==> config.mk <==
export PLATFORM = asap7
export DESIGN_NAME = l2_prefetch_accuracy_rolling_sampler
export DESIGN_NICKNAME = d
export VERILOG_FILES = /design/src/rtl/l2_prefetch_accuracy_rolling_sampler.sv
export SDC_FILE = /design/constraint.sdc
export NUM_CORES = 1
export LEC_CHECK = 0
export BUFFER_PORTS_ARGS = -buffer_cell BUFx2_ASAP7_75t_R
export CORE_MARGIN = 1
export CORE_UTILIZATION = 50
export CORNER = BC
export CTS_CLUSTER_DIAMETER = 25
export DETAILED_ROUTE_END_ITERATION = 7
export GPL_TIMING_DRIVEN = 0
export PLACE_DENSITY = 0.71
export SLEW_MARGIN = 30
export SYNTH_ARGS = -nofsm -noshare
export SYNTH_HDL_FRONTEND = slang
export SYNTH_SLANG_ARGS = --single-unit
export TNS_END_PERCENT = 100
==> constraint.sdc <==
# times in ps, capacitances in fF
create_clock -name clock -period 1005 [get_ports clock]
set_clock_uncertainty 20 [all_clocks]
set_input_delay 100.5 -clock clock [delete_from_list [all_inputs] [get_ports clock]]
set_output_delay 100.5 -clock clock [all_outputs]
set_load 0.5 [all_outputs]
==> src/rtl/l2_prefetch_accuracy_rolling_sampler.sv <==
// Rolling-window sampler for L2 prefetch accuracy: folds per-cycle issued/useful increments into
// windows of GRANULARITY issued events and strobes one sample per closed or flushed window.
module l2_prefetch_accuracy_rolling_sampler #(
    parameter int unsigned GRANULARITY = 1000,
    parameter int unsigned INC_W       = 4
) (
    input  logic             clock,
    input  logic             reset,
    input  logic             enable,
    input  logic [INC_W-1:0] x_inc,
    input  logic [INC_W-1:0] y_inc,
    input  logic             flush,
    output logic             en,
    output logic [63:0]      data_yAxisPt,
    output logic [63:0]      data_xAxisPt,
    output logic [63:0]      stamp
);

    localparam int unsigned WinW = $clog2(GRANULARITY + 1);
    // One spare bit so the window plus an increment (or a carry plus one) never overflows.
    localparam int unsigned SumW = WinW + 1;

    typedef enum logic [0:0] {
        StAcc,
        StFlushPend
    } state_e;

    state_e            state_q;
    logic [63:0]       stamp_cnt_q;
    logic [63:0]       total_x_q;
    logic [WinW-1:0]   win_x_q;
    logic [63:0]       win_y_q;

    logic [INC_W-1:0]  ex;
    logic [INC_W-1:0]  ey;
    logic [SumW-1:0]   sum_x;
    logic [64:0]       sum_y_wide;
    logic [63:0]       sum_y;
    logic [63:0]       total_x_next;
    logic [SumW-1:0]   carry;
    logic              win_close;
    logic              win_nonempty;

    always_comb begin
        ex           = enable ? x_inc : '0;
        ey           = enable ? y_inc : '0;
        sum_x        = SumW'(win_x_q) + SumW'(ex);
        sum_y_wide   = {1'b0, win_y_q} + 65'(ey);
        sum_y        = sum_y_wide[64] ? '1 : sum_y_wide[63:0];
        total_x_next = total_x_q + 64'(ex);
        win_close    = sum_x >= SumW'(GRANULARITY);
        carry        = sum_x - SumW'(GRANULARITY);
        win_nonempty = (sum_x != '0) || (sum_y != '0);
    end

    always_ff @(posedge clock or negedge reset) begin
        if (!reset) begin
            state_q      <= StAcc;
            stamp_cnt_q  <= '0;
            total_x_q    <= '0;
            win_x_q      <= '0;
            win_y_q      <= '0;
            en           <= 1'b0;
            data_yAxisPt <= '0;
            data_xAxisPt <= '0;
            stamp        <= '0;
        end else begin
            stamp_cnt_q <= stamp_cnt_q + 64'd1;
            total_x_q   <= total_x_next;
            en          <= 1'b0;
            unique case (state_q)
                StAcc: begin
                    if (win_close) begin
                        en           <= 1'b1;
                        data_yAxisPt <= sum_y;
                        data_xAxisPt <= total_x_next;
                        stamp        <= stamp_cnt_q;
                        win_x_q      <= carry[WinW-1:0];
                        win_y_q      <= '0;
                        // A flush landing on a close with leftover carry needs a second sample.
                        if (flush && (carry != '0)) begin
                            state_q <= StFlushPend;
                        end
                    end else if (flush && win_nonempty) begin
                        en           <= 1'b1;
                        data_yAxisPt <= sum_y;
                        data_xAxisPt <= total_x_next;
                        stamp        <= stamp_cnt_q;
                        win_x_q      <= '0;
                        win_y_q      <= '0;
                    end else begin
                        win_x_q <= sum_x[WinW-1:0];
                        win_y_q <= sum_y;
                    end
                end
                StFlushPend: begin
                    // Carry plus this cycle's increments goes out as a forced partial window.
                    if (win_nonempty) begin
                        en           <= 1'b1;
                        data_yAxisPt <= sum_y;
                        data_xAxisPt <= total_x_next;
                        stamp        <= stamp_cnt_q;
                    end
                    win_x_q <= '0;
                    win_y_q <= '0;
                    state_q <= StAcc;
                end
                default: state_q <= StAcc;
            endcase
        end
    end

endmodule

Word-level counts from Yosys, hierarchy flattened
Cells that the tools add are included.
{"block": "word_totals", "ram_bits": 0, "latch_bits": 0, "elab_cells": 53, "memories": 0, "rom_bits": 0, "reg_bits": 396, "input_bits": 12}
{"block": "classes", "muxes": 28, "n_lt_le_gt_ge": 1, "n_addsub": 5, "eq_ne": 2, "n_bitwise": 1, "div_mod_pow": 0, "n_shift": 0, "multipliers": 0, "reduce_logical": 7}
{"op": "2-to-1 mux 64 bit", "n": 12}
{"op": "one-hot mux 64 bit (2 select lines)", "n": 4}
{"op": "adder 64 x 4 -> 65 bit", "n": 1}
{"op": "adder 64 x 1 -> 64 bit, second input constant", "n": 1}
{"op": "adder 64 x 4 -> 64 bit", "n": 1}
{"op": "nonzero test 64 bit", "n": 1}
{"op": "nonzero test 11 bit", "n": 2}
{"op": "2-to-1 mux 10 bit", "n": 2}
{"op": "one-hot mux 10 bit (2 select lines)", "n": 1}
{"op": "adder 10 x 4 -> 11 bit", "n": 1}
{"op": "greater-or-equal comparator 11 x 10 -> 1 bit, second input constant", "n": 1}
{"op": "subtractor 11 x 10 -> 11 bit, second input constant", "n": 1}
{"op": "2-to-1 mux 4 bit", "n": 2}
{"op": "2-to-1 mux 1 bit", "n": 5}
{"op": "one-hot mux 1 bit (2 select lines)", "n": 2}
{"op": "!= test 3 bit, second input constant", "n": 1}
{"op": "logical AND 1 bit", "n": 2}
{"op": "!= test 2 x 1 -> 1 bit, second input constant", "n": 1}
{"op": "AND reduction 2 bit", "n": 1}
{"op": "logical OR 1 bit", "n": 1}
{"op": "NOT 1 bit", "n": 1}

Depth between registers and ports, before layout
Gate-level depths: netlist of the first run.
{"block": "logic_depth", "word_depth": 9, "depth_mapped": 20}

Worst setup path before layout of the first run
Ideal clock, no wire load.
{"block": "synth_path", "path_type": "input port to flip-flop", "startpoint": "input port enable", "endpoint": "register data_xAxisPt[63]", "path_buffers": 3, "path_stages": 20, "slack_ps": 384.7, "setup_ps": 14.9, "t_arrival_ps": 585.4, "path_cell_list": "BUFx2 -> BUFx2 -> NAND2x1 -> OR2x2 -> FAx1 -> FAx1 -> INVx1 -> FAx1 -> OR5x1 -> OR5x1 -> OR4x1 -> OR2x2 -> BUFx2 -> OR3x1 -> OR3x1 -> OR5x1 -> XOR2x2 -> AO22x1 -> AND2x2 -> AO221x1"}
{"item": "from (decl)", "line_no": "9", "source": "input logic enable,"}
{"item": "2-to-1 mux 4 bit (*)", "line_no": "45", "source": "ex = enable ? x_inc : '0;"}
{"item": "adder 64 x 4 -> 64 bit (*)", "line_no": "50", "source": "total_x_next = total_x_q + 64'(ex);"}
{"item": "net total_x_next[63]", "line_no": "39", "source": "logic [63:0] total_x_next;"}
{"item": "2-to-1 mux 64 bit", "line_no": "84", "source": "end else if (flush && win_nonempty) begin"}
{"item": "2-to-1 mux 64 bit", "line_no": "73", "source": "if (win_close) begin"}
{"item": "one-hot mux 64 bit (2 select lines) (*)", "line_no": "71", "source": "unique case (state_q)"}
{"item": "to (signal assigned)", "line_no": "76", "source": "data_xAxisPt <= total_x_next;"}
{"item": "to (signal assigned)", "line_no": "87", "source": "data_xAxisPt <= total_x_next;"}
{"item": "to (signal assigned)", "line_no": "101", "source": "data_xAxisPt <= total_x_next;"}
{"item": "to (decl)", "line_no": "15", "source": "output logic [63:0] data_xAxisPt,"}
The timed path passes the listed nets; every way through them passes the cells marked *. The select of a mux whose other input is x is not followed.
A chain may end at the register's enable or synchronous reset.

Worst setup path in the final report of the first run
Ends and elaborated chain as after synthesis.

==> results of run 1 <==
[layout make-up]
cell class	count	area [µm²]	area share, %
sequential	396	150	43.6
tie	396	17.3	5.03
buffer	92	7.39	2.15
clock inverter	10	1.65	0.479
tap	178	5.19	1.51
inverter	247	10.8	3.14
clock buffer	28	7.71	2.24
timing repair buffer	208	16.5	4.80
multi-input combinational	1121	128	37.0
[cell families (layout without fill, tap and decap cells)]
group,Yosys count,after routing,synth area share (%)
AOI/OAI and AO/OA,497,497,19.4
xor gates and xnor gates,157,157,8.51
adders and majority gates,5,5,0.345
buffers and inverters,339,585,6.15
DFF,396,396,50.7
other,1,396,0.0148
and+or+nand+nor,462,462,14.8
[metal layers]
layer,routed length [µm],up-vias,GRT usage [%]
M7,0,-,0
M6,0,0,0
M5,192,0,2.16
M4,670,163,2.57
M3,3260,1247,23.0
M2,2270,11400,25.5
M1,-,7117,-
[through the flow]
step | util, % | hold WS, ps | area, µm² | instances | setup WS (ps)
after detailed placement | 57.5 | 20.0 | 335 | 2638 | 342
final | 59.1 | 6.76 | 344 | 2676 | 409
after global routing | 59.1 | 3.17 | 344 | 2676 | 397
after floorplan | - | 16.9 | 313 | 2252 | 385
after global placement | 57.2 | 18.5 | 333 | 2633 | 337
after CTS | 59.1 | 5.27 | 344 | 2676 | 414
[power by group through the flow]
| stage | Combinational (µW) | Sequential [µW] | Clock [µW] |
|---|---|---|---|
| 2_1_floorplan | 276 | 615 | 0 |
| 3_3_place_gp | 378 | 630 | 0 |
| 3_5_place_dp | 383 | 622 | 0 |
| 4_1_cts | 385 | 611 | 445 |
| 5_1_grt | 403 | 614 | 462 |
| 6_report | 383 | 609 | 441 |
[worst paths after layout]
check,depth (start not counted),from,endpoint
worst max-delay path,20,enable,data_xAxisPt[63]
worst min-delay path,1,reset,stamp[49]
worst max register to register,17,total_x_q[0],data_xAxisPt[63]
worst min register to register,1,stamp_cnt_q[4],stamp[4]
max in group asynchronous,5,reset,data_xAxisPt[6]
min in group clock,1,stamp_cnt_q[4],stamp[4]
[sequential cells by signal (all words and copies together) (netlist names)]
signal / flops
en: 1
win_y_q: 64
stamp: 64
total_x_q: 64
state_q: 1
stamp_cnt_q: 64
data_xAxisPt: 64
win_x_q: 10
data_yAxisPt: 64
[critical path, delay by kind of cell]
kind | cells | cell delay, ps
AO/OA/AOI/OAI | 2 | 31
adder cells (fa/ha/maj) | 3 | 69
AND/OR/NAND/NOR | 10 | 310
XOR/XNOR | 1 | 28
buffers and inverters | 4 | 83
[layout by cell type (no fill, tap or decap), types with 5 or more instances in the layout]
cell         count
BUFx3           24
AO32x1           6
AO21x1          57
OR2x2           54
NOR2x2           8
OAI21x1         47
BUFx8            5
BUFx2          266
OR3x1          108
AND5x1          10
AO221x1          6
AOI21x1        100
BUFx12           5
AND4x1           7
BUFx16f         23
AND2x2          82
TIEHIx1        396
AO22x1          22
OR5x1           35
DFFASRHQNx1    396
FAx1             5
OR4x1           57
AND3x1          19
OA21x2         194
NAND2x1         21
AO31x2           5
XOR2x2          96
NOR2x1          48
INVx1          247
XNOR2x2         61
AOI221x1        15
OA22x2          33
==> out/results.txt, run 1 <==
After detailed routing, the number of remaining DRC violations is 0. The tools report the final max-slew violation count as 0. The tools report the total half-perimeter wirelength after legalization and detailed placement as 4890 µm. Summing over every cut layer, the via total after detailed routing is 19.9k.

Data arrives at the worst endpoint at 631 ps. Along the worst path, the maximum fanout reaches 10. The tree built by TritonCTS fans out to 396 sinks. The post-route netlist has 35.4% of its cells at a drive strength greater than 1. Entering global routing, the biggest net connects 84 pins. The final sum of negative setup slack was 0 ps. The clock passes through at most 3 buffers. The run gives 0 as the final antenna diode count. The top-level I/O count is 205. In this run the register-to-register setup slack is 459 ps. The portion of synthesized cell area occupied by the leading cell type works out to 50.7%. After layout, the minimum clock period comes to 596 ps. The logs give 0.168 µW for the static leakage power and 0.602 for the placer's final routability congestion estimate. The run gives 0 as the total count of hold-check failures in the final report. The number of buffers inserted by hold repair at cts was 0. Buffers inserted during clock tree synthesis total 21. The number of register bits inferred by synthesis works out to 396.

After detailed routing, the average wire length per cell comes to 2.39 µm. The buffers inserted during post-CTS setup optimization is 0. STA puts the critical path data required time at 1039 ps. The area growth from synthesis to layout is 16.3%.

The average cell area after synthesis is 0.159 µm², and the count of standard-cell rows is 89. After the last flow step, the layout net total stands at 2500. The flow ran to the end, and the final reports show no timing, DRC or antenna violations.

For this design the total switching power over the nets is 452 µW. Setup repair after global routing left no endpoint under its margin. Of all flip-flops after synthesis, the portion carrying an async set or reset was 100%.

The clock reaches the later pin of the worst-skew pair after 75 ps. The first global-routing pass estimated 9880 µm of wire. The number of I/O port buffers is 203, and the first-pass iteration count of the detailed router is 4. Global routing finished with a remaining overflow of 0.

Traced cell by cell, the critical path runs through BUFx2, BUFx2, NAND2x1, OR2x2, FAx1, FAx1, INVx1, FAx1, OR5x1, OR5x1, OR4x1, OR2x2, BUFx2, OR3x1, OR3x1, OR5x1, XOR2x2, AO22x1, AND2x2, AO221x1. For this configuration, the core starts out at a cell density of 50.8%. Ranked by instance count, the synthesized netlist is headed by DFFASRHQNx1, INVx1, OA21x2.

Setup violations remaining at the end of the flow were counted as 0. The critical setup path kind was in2reg. Of the total power, combinational logic draws 26.7%.

The count of max-cap constraint violations was 0; the per-cell via count in the routed design was 7.43. TritonCTS built the clock tree. In this run the remaining antenna-violating nets after routing total 0.

The run gives 50.7% as the sequential share of the synthesized area. In this run, the clock network consumes 30.8% of the power. The number of different library cells used by synthesis comes to 40. The logs give 18.2k for the via count of the first global-routing pass and 43.3% for the remaining max-slew budget at the tightest pin. The worst hold-check path type is in2async.

Switching portion of total power: 31.5%. Clock tree synthesis selected as its root buffer the cell BUFx8. Wires add up to 6390 µm. Most common cell in the synthesized netlist: DFFASRHQNx1. The synthesis warning total was 1.

Post-CTS repair changed the size of 0 cells. STA classifies the critical path startpoint as an input pin. From left edge to right edge, the die measures 26.3 µm.

In this run the power density over the cells is 4170 mW/mm². For the pin with the worst max-slew slack, the measured transition is 182 ps. Synthesis produced 1857 cells.

The most used flip-flop cell after synthesis is DFFASRHQNx1. After clock tree synthesis, the clock-pin slew on the worst setup and hold paths is 17 ps. Top cell type by total area after synthesis: DFFASRHQNx1. The slowest stage of the critical path belongs to the cell OR5x1. The design internal power was 982 µW. The die covers 693 µm². The layout filler cell count came out at 2920. In this design, the stage delay of the slowest critical-path cell is 46 ps.

The tools report the H-tree level count as 1. Timing would allow up to 1680 MHz. The die extent in y was 26.3 µm.

The maximum vdd ir drop came out at 1720 µV. Sorting the synthesized cells by area gives the leading types as DFFASRHQNx1, OA21x2, XOR2x2. The mapped netlist covers 296 µm².

The core region is 583 µm². For this block, the initial DRC count from the detailed router was 462. The final cycle utilization of the critical path came out at 59.3%. The total global-route track usage is 10.9%.

The worst setup path is captured at a register. In this run, flip-flops and latches consume 42.5% of the power. After layout, the design draws a total of 1430 µW.
No activity file was read; power rests on OpenSTA's default activity.
==> run 2, diff against run 1 <==
==> constraint.sdc (replaced) <==
# times in ps, capacitances in fF
create_clock -name clock -period 590 [get_ports clock]
set_clock_uncertainty 20 [all_clocks]
set_input_delay 59 -clock clock [delete_from_list [all_inputs] [get_ports clock]]
set_output_delay 59 -clock clock [all_outputs]
set_load 0.5 [all_outputs]
==> out/results.txt, run 2 (synthesis gave the netlist of run 1 again) <==
The logs give 21 (unchanged) for the number of buffers created by CTS and 9890 µm (+0.12%) for the wire length of the first global-routing pass. The worst hold path belongs to the class in2reg. The proportion of power drawn by the clock network was 30.7% (about the same). The clock latency on the worst-skew pair was 74 ps (about the same); the first-pass iteration count of the detailed router was 4 (unchanged). The run finished with clean final reports. The worst setup path is of the in2reg kind. Number of instances resized during post-cts repair: 0 (unchanged).

The layout overhead on the synthesized area was 16.5%. The initial DRC count is 438 (-5.2%). The run gives 649 µm (-3.1%) as the routed wire length on M4. The layout filler cell count was 2925 (+0.17%); the final antenna diode count was 0 (unchanged). The total power was 2440 µW (+70%); the layout net count was 2506 (+0.24%).

The placer's final routability congestion estimate came out at 0.602 (unchanged). The via count of the first global-routing pass was 18.2k (+0.22%); the number of I/O port buffers was 203 (unchanged). The share of power burned in combinational logic was 26.8% (about the same); the starting utilization of the core area was 50.8% (unchanged).

The tools report the cell at the root of the clock tree as BUFx8. The run gives 588 ps (-43 ps) as the data arrival at the endpoint of the critical path. The buffers inserted during post-CTS setup optimization was 0 (unchanged). The tools report the design internal power as 1670 µW (+70%). Layout cell share with drive strength beyond 1: 35.6% (+0.15 points). The run gives 396 (unchanged) as the number of clock sinks. Remaining max-slew budget at the tightest pin: 29.3% (-14 points). Setup repair after global routing left no endpoint under its margin. The static leakage power is 0.168 µW (+0.16%), and the part of the power in registers is 42.5% (about the same).

Total half-perimeter wirelength after legalization and detailed placement: 4890 µm (unchanged). The total global-route track usage is 10.9% (+0.013 points). Vias after detailed routing: 20.0k (+0.70%). The run gives 0 (unchanged) as the final max-slew violation count. The routed length per instance is 2.39 µm (about the same), and the fmax is 1810 MHz. The die outline width was 26.3 µm (unchanged); the remaining design rule violation count was 0 (unchanged). For the M3 layer wire length in the routed design, the log shows 3260 µm (about the same). The biggest fanout along the worst timing path came out at 10 (unchanged). The count of standard-cell rows was 89 (unchanged).

Of the available clock period, the critical path in the final layout requires 93.7%. TritonCTS built the clock tree. The top-level I/O count is 205 (unchanged).

Final critical path time including I/O delays and setup: 553 ps. The CTS clock-pin slew for the worst setup and hold paths was 16 ps (about the same); the maximum vdd ir drop was 2930 µV (+71%). The sum of routed wire length over all layers is 6400 µm (+0.27%), and the number of failing setup endpoints in the final timing report is 0 (unchanged). The actual transition at the worst max-transition pin is 226 ps (+44.7 ps), and the data required time of the worst path is 625 ps (-414 ps). The logs give 0 (unchanged) for the number of routed nets with antenna violations and 583 µm² (unchanged) for the floorplan core area. The pin count of the biggest net entering global routing was 84 (unchanged).

Share of the core filled with cells in the final layout: 59.2% (+0.075 points). For the H-tree level count, the log shows 1 (unchanged). The reported net switching power came out at 771 µW (+71%). The area enclosed by the die boundary came out at 693 µm² (unchanged). STA classifies the critical path startpoint as an input pin. The die extent in y was 26.3 µm (unchanged); the count of max-cap constraint violations was 0 (unchanged). The logs give 2300 µm (+1.5%) for the post-route M2 wirelength and 2.22 ps (-4.54 ps) for the tightest hold margin. The type of element capturing the critical path is a register. The tools report the leftover overflow at the end of global routing as 0 (unchanged).

In the layout the commonest cells are DFFASRHQNx1, TIEHIx1, BUFx2. The per-cell via count in the routed design is 7.47 (+0.47%). The maximum buffer depth of the clock tree was 3 (unchanged). The total count of hold-check failures in the final report is 0 (unchanged), and the total power density per cell area is 7090 mW/mm² (+70%). The switching portion of total power is 31.5% (about the same).
run 2: timing repair:
item / 4_1_cts / 5_1_grt
endpoints found under the setup margin: 0 / 0
endpoints found under the hold margin: 65 / 0
hold buffers: 6 / 0
run 2: final timing paths:
check | to | slack [ps] | start | cells after the start
max | data_xAxisPt[63] | 37 | enable | 20
min | total_x_q[0] | 2 | x_inc[0] | 3
max reg2reg | data_xAxisPt[63] | 52 | total_x_q[0] | 17
min reg2reg | stamp[63] | 17 | stamp_cnt_q[63] | 1
max in group asynchronous | data_xAxisPt[32] | 335 | reset | 8
min in group asynchronous | stamp_cnt_q[49] | 10 | reset | 5
run 2: metal layers:
metal | GRT usage, % | up-vias | share of wire (%)
M3 | 23.0 | 1222 | 51
M2 | 25.5 | 11500 | 36
M7 | 0 | - | 0
M5 | 2.19 | 0 | 3.0
M6 | 0 | 0 | 0
M1 | - | 7129 | -
M4 | 2.57 | 173 | 10
run 2: cell type report:
type | count | area (µm²) | share of cell area [%]
Clock inverter | 10 | 1.65 | 0.478
Multi-Input combinational cell | 1121 | 128 | 37.0
Timing Repair Buffer | 214 | 16.9 | 4.92
Tap cell | 178 | 5.19 | 1.51
Tie cell | 396 | 17.3 | 5.03
Buffer | 92 | 7.39 | 2.14
Sequential cell | 396 | 150 | 43.6
Clock buffer | 28 | 7.71 | 2.24
Inverter | 247 | 10.8 | 3.13
run 2: per-stage QoR:
step / instances / worst slack (ps) / setup TNS (ps) / area (µm²)
5_1_grt: 2682 / 23.8 / 0 / 345
3_5_place_dp: 2638 / -31.5 / -82.6 / 335
2_1_floorplan: 2252 / 11.2 / 0 / 313
6_report: 2682 / 37.1 / 0 / 345
3_3_place_gp: 2633 / -36.3 / -3865 / 333
4_1_cts: 2682 / 40.6 / 0 / 345
run 2: power by group through the flow:
stage / Sequential [µW] / Combinational, µW / Clock (µW)
2_1_floorplan: 1050 / 471 / 0
3_3_place_gp: 1070 / 643 / 0
3_5_place_dp: 1060 / 653 / 0
4_1_cts: 1040 / 657 / 758
5_1_grt: 1050 / 687 / 787
6_report: 1040 / 654 / 751
run 2: worst max-delay path, cell delays in order:
cell	delay (ps)
BUFx2	18
BUFx2	29
NAND2x1	17
OR2x2	22
FAx1	20
FAx1	20
INVx1	14
FAx1	28
OR5x1	47
OR5x1	43
OR4x1	44
OR2x2	23
BUFx2	22
OR3x1	29
OR3x1	33
OR5x1	37
XOR2x2	28
AO22x1	17
AND2x2	15
AO221x1	14
==> run 3, diff against run 2 <==
--- a/config.mk
+++ b/config.mk
@@ -6,10 +6,10 @@
 export NUM_CORES = 1
 export LEC_CHECK = 0
 export BUFFER_PORTS_ARGS = -buffer_cell BUFx2_ASAP7_75t_R
+export CORE_ASPECT_RATIO = 0.9
 export CORE_MARGIN = 1
 export CORE_UTILIZATION = 50
 export CORNER = BC
-export CTS_CLUSTER_DIAMETER = 25
 export DETAILED_ROUTE_END_ITERATION = 7
 export GPL_TIMING_DRIVEN = 0
 export PLACE_DENSITY = 0.71
==> out/results.txt, run 3 (synthesis gave the netlist of run 1 again) <==
Walking the worst path, the cells encountered are BUFx2, BUFx2, NAND2x1, OR2x2, FAx1, FAx1, INVx1, FAx1, OR5x1, OR5x1, OR4x1, OR2x2, BUFx2, OR3x1, OR3x1, OR5x1, XOR2x2, AO22x1, AND2x2, AO221x1. The run gives 2509 (+0.12%) as the layout net count. Starting utilization of the core area: 50.4% (-0.41 points).

Relative to the synthesized area, the layout overhead comes to 16.7%. The biggest fanout along the worst timing path was 10 (unchanged); the layout cell share with drive strength beyond 1 was 35.6% (about the same). Final antenna diode count: 0 (unchanged). The buffering stage count on the worst path with inverters included came out at 4 (unchanged). The actual transition at the worst max-transition pin was 171 ps (-55.6 ps).

The proportion of power drawn by the clock network was 30.2% (-0.5 points). The die extent in y is 25.1 µm (-4.7%). The critical setup path kind was in2reg. The total count of hold-check failures in the final report was 0 (unchanged); the via count of the first global-routing pass was 18.1k (-0.80%).

For the number of clock sinks, the log shows 396 (unchanged). The tools report the clock latency on the worst-skew pair as 74 ps (about the same). The worst setup path is captured at a register. The final cycle utilization of the critical path came out at 94.7% (+0.94 points).

The CTS clock-pin slew for the worst setup and hold paths is 15 ps (-2 ps). Leaving out fill and tap cells, the most frequent cells in the layout are DFFASRHQNx1, TIEHIx1, BUFx2. Top-level I/O count: 205 (unchanged). For the total power, the log shows 2420 µW (-0.78%). The launching element type of the critical path is an input pin. For the post-placement worst setup slack, the log shows -33.4 ps (-1.91 ps). The part of the power in registers came out at 42.8% (+0.3 points). The buffers inserted during post-CTS setup optimization was 0 (unchanged). For the sum of routed wire length over all layers, the log shows 6470 µm (+1.0%). The cell with the largest stage delay on the worst path was OR5x1. The per-cell via count in the routed design came out at 7.46 (-0.16%). The run gives 1670 µW (about the same) as the design internal power. TritonCTS built the clock tree.

The tools report the fmax as 1790 MHz (-0.99%). Critical path's top delay family: simple AND/OR/NAND/NOR gates. The final instance area came out at 345 µm² (+0.15%).

The stage delay of the slowest cell on the critical path is 46 ps (about the same), and the count of max-cap constraint violations is 0 (unchanged). The total power density per cell area is 7030 mW/mm² (-0.93%), and the remaining design rule violation count is 0 (unchanged). Routed length per instance: 2.38 µm (-0.34%).

Worst hold-check path type: in2reg. Data required time of the worst path: 622 ps (-3 ps). The tools report the first-pass iteration count of the detailed router as 4 (unchanged). The switching portion of total power is 31.0% (-0.53 points), and the pin count of the biggest net entering global routing is 95 (+13%). The post-detailed-placement cell area is 336 µm² (+0.21%). In this run the clock root is driven by a BUFx8.

The tools report the static leakage power as 0.168 µW (about the same). The wire length of the first global-routing pass is 9830 µm (-0.64%), and the number of instances resized during post-cts repair is 0 (unchanged). The final critical path time including I/O delays and setup was 558 ps (+5.52 ps); the vias after detailed routing was 20.3k (+1.2%). Setup repair after global routing left no endpoint under its margin.

The number of failing setup endpoints in the final timing report is 0 (unchanged). The logs give 0.599 (-0.48%) for the placer's final routability congestion estimate and 591 ps (+3 ps) for the data arrival at the endpoint of the critical path. The share of power burned in combinational logic is 27.0% (+0.2 points). The total half-perimeter wirelength after legalization and detailed placement is 4860 µm (-0.75%), and the number of routed nets with antenna violations is 0 (unchanged). The run gives 3037 (+3.8%) as the layout filler cell count. The run finished with clean final reports. The number of I/O port buffers came out at 203 (unchanged). The tightest hold margin is 4.50 ps (+2.27 ps), and the setup slack of the critical path after layout is 31.6 ps (-5.52 ps).

The maximum buffer depth of the clock tree was 3 (unchanged). The logs give 3300 µV (+12%) for the maximum vdd ir drop and 0 (unchanged) for the final max-slew violation count. The die outline width is 27.6 µm (+5.0%). The remaining max-slew budget at the tightest pin came out at 46.7% (+17 points). The run gives 1 (unchanged) as the H-tree level count. The count of standard-cell rows is 85 (-4.5%).

The leftover overflow at the end of global routing came out at 0 (unchanged). The number of buffers created by CTS came out at 21 (unchanged). The initial DRC count was 563 (+29%). The total global-route track usage was 11.0% (+0.078 points); the area enclosed by the die boundary was 693 µm² (about the same). For the floorplan core area, the log shows 587 µm² (+0.82%). The reported net switching power came out at 752 µW (-2.4%).
[run 3: path summary, 6_finish.rpt]
path                                 startpoint          endpoint  slack, ps  cells past startpoint
worst max-delay path                     enable  data_xAxisPt[63]         32                     20
worst min-delay path                   x_inc[1]      total_x_q[1]          4                      3
worst max register to register     total_x_q[0]  data_xAxisPt[63]         50                     17
worst min register to register  stamp_cnt_q[55]         stamp[55]         20                      1
max in group asynchronous                 reset         stamp[49]        407                      6
min in group asynchronous                 reset  data_xAxisPt[27]         18                      5
[run 3: final cells by class]
class / instances / area, µm² / area share, %
multi-input combinational: 1121 / 128 / 36.9
sequential: 396 / 150 / 43.5
timing repair buffer: 217 / 17.4 / 5.04
inverter: 247 / 10.8 / 3.13
clock inverter: 5 / 0.423 / 0.123
buffer: 92 / 7.39 / 2.14
tap: 213 / 6.21 / 1.80
clock buffer: 31 / 7.98 / 2.31
tie: 396 / 17.3 / 5.02
[run 3: metrics by stage]
step	instances	TNS, ps	utilization (%)
after global placement	2668	-1179	56.9
final	2718	0	58.8
after global routing	2718	0	58.8
after floorplan	2252	0	-
after CTS	2716	0	58.6
after detailed placement	2672	-87.8	57.1
[run 3: per-layer routing]
metal  global-route usage (%)  wire, µm
M5                       1.88       193
M6                          0         0
M2                       26.6      2330
M3                       22.6      3200
M4                       2.64       746
M7                          0         0
[run 3: worst min-delay path, delay by kind of cell]
| kind | cells | cell delay [ps] |
|---|---|---|
| buf+inv | 1 | 12 |
| fa+ha+maj | 1 | 17 |
| simple gates | 1 | 17 |
[run 3: repair_timing]
| action | in CTS | in global routing |
|---|---|---|
| hold buffers | 8 | 0 |
| endpoints found under the setup margin | 0 | 0 |
| hold endpoints to repair | 72 | 0 |
[run 3: power by group through the flow]
stage               combinational [µW]  clock (µW)  sequential (µW)
floorplan                          471           0             1050
global placement                   642           0             1070
detailed placement                 652           0             1060
CTS                                656         738             1040
global route                       688         765             1050
finish                             655         731             1040
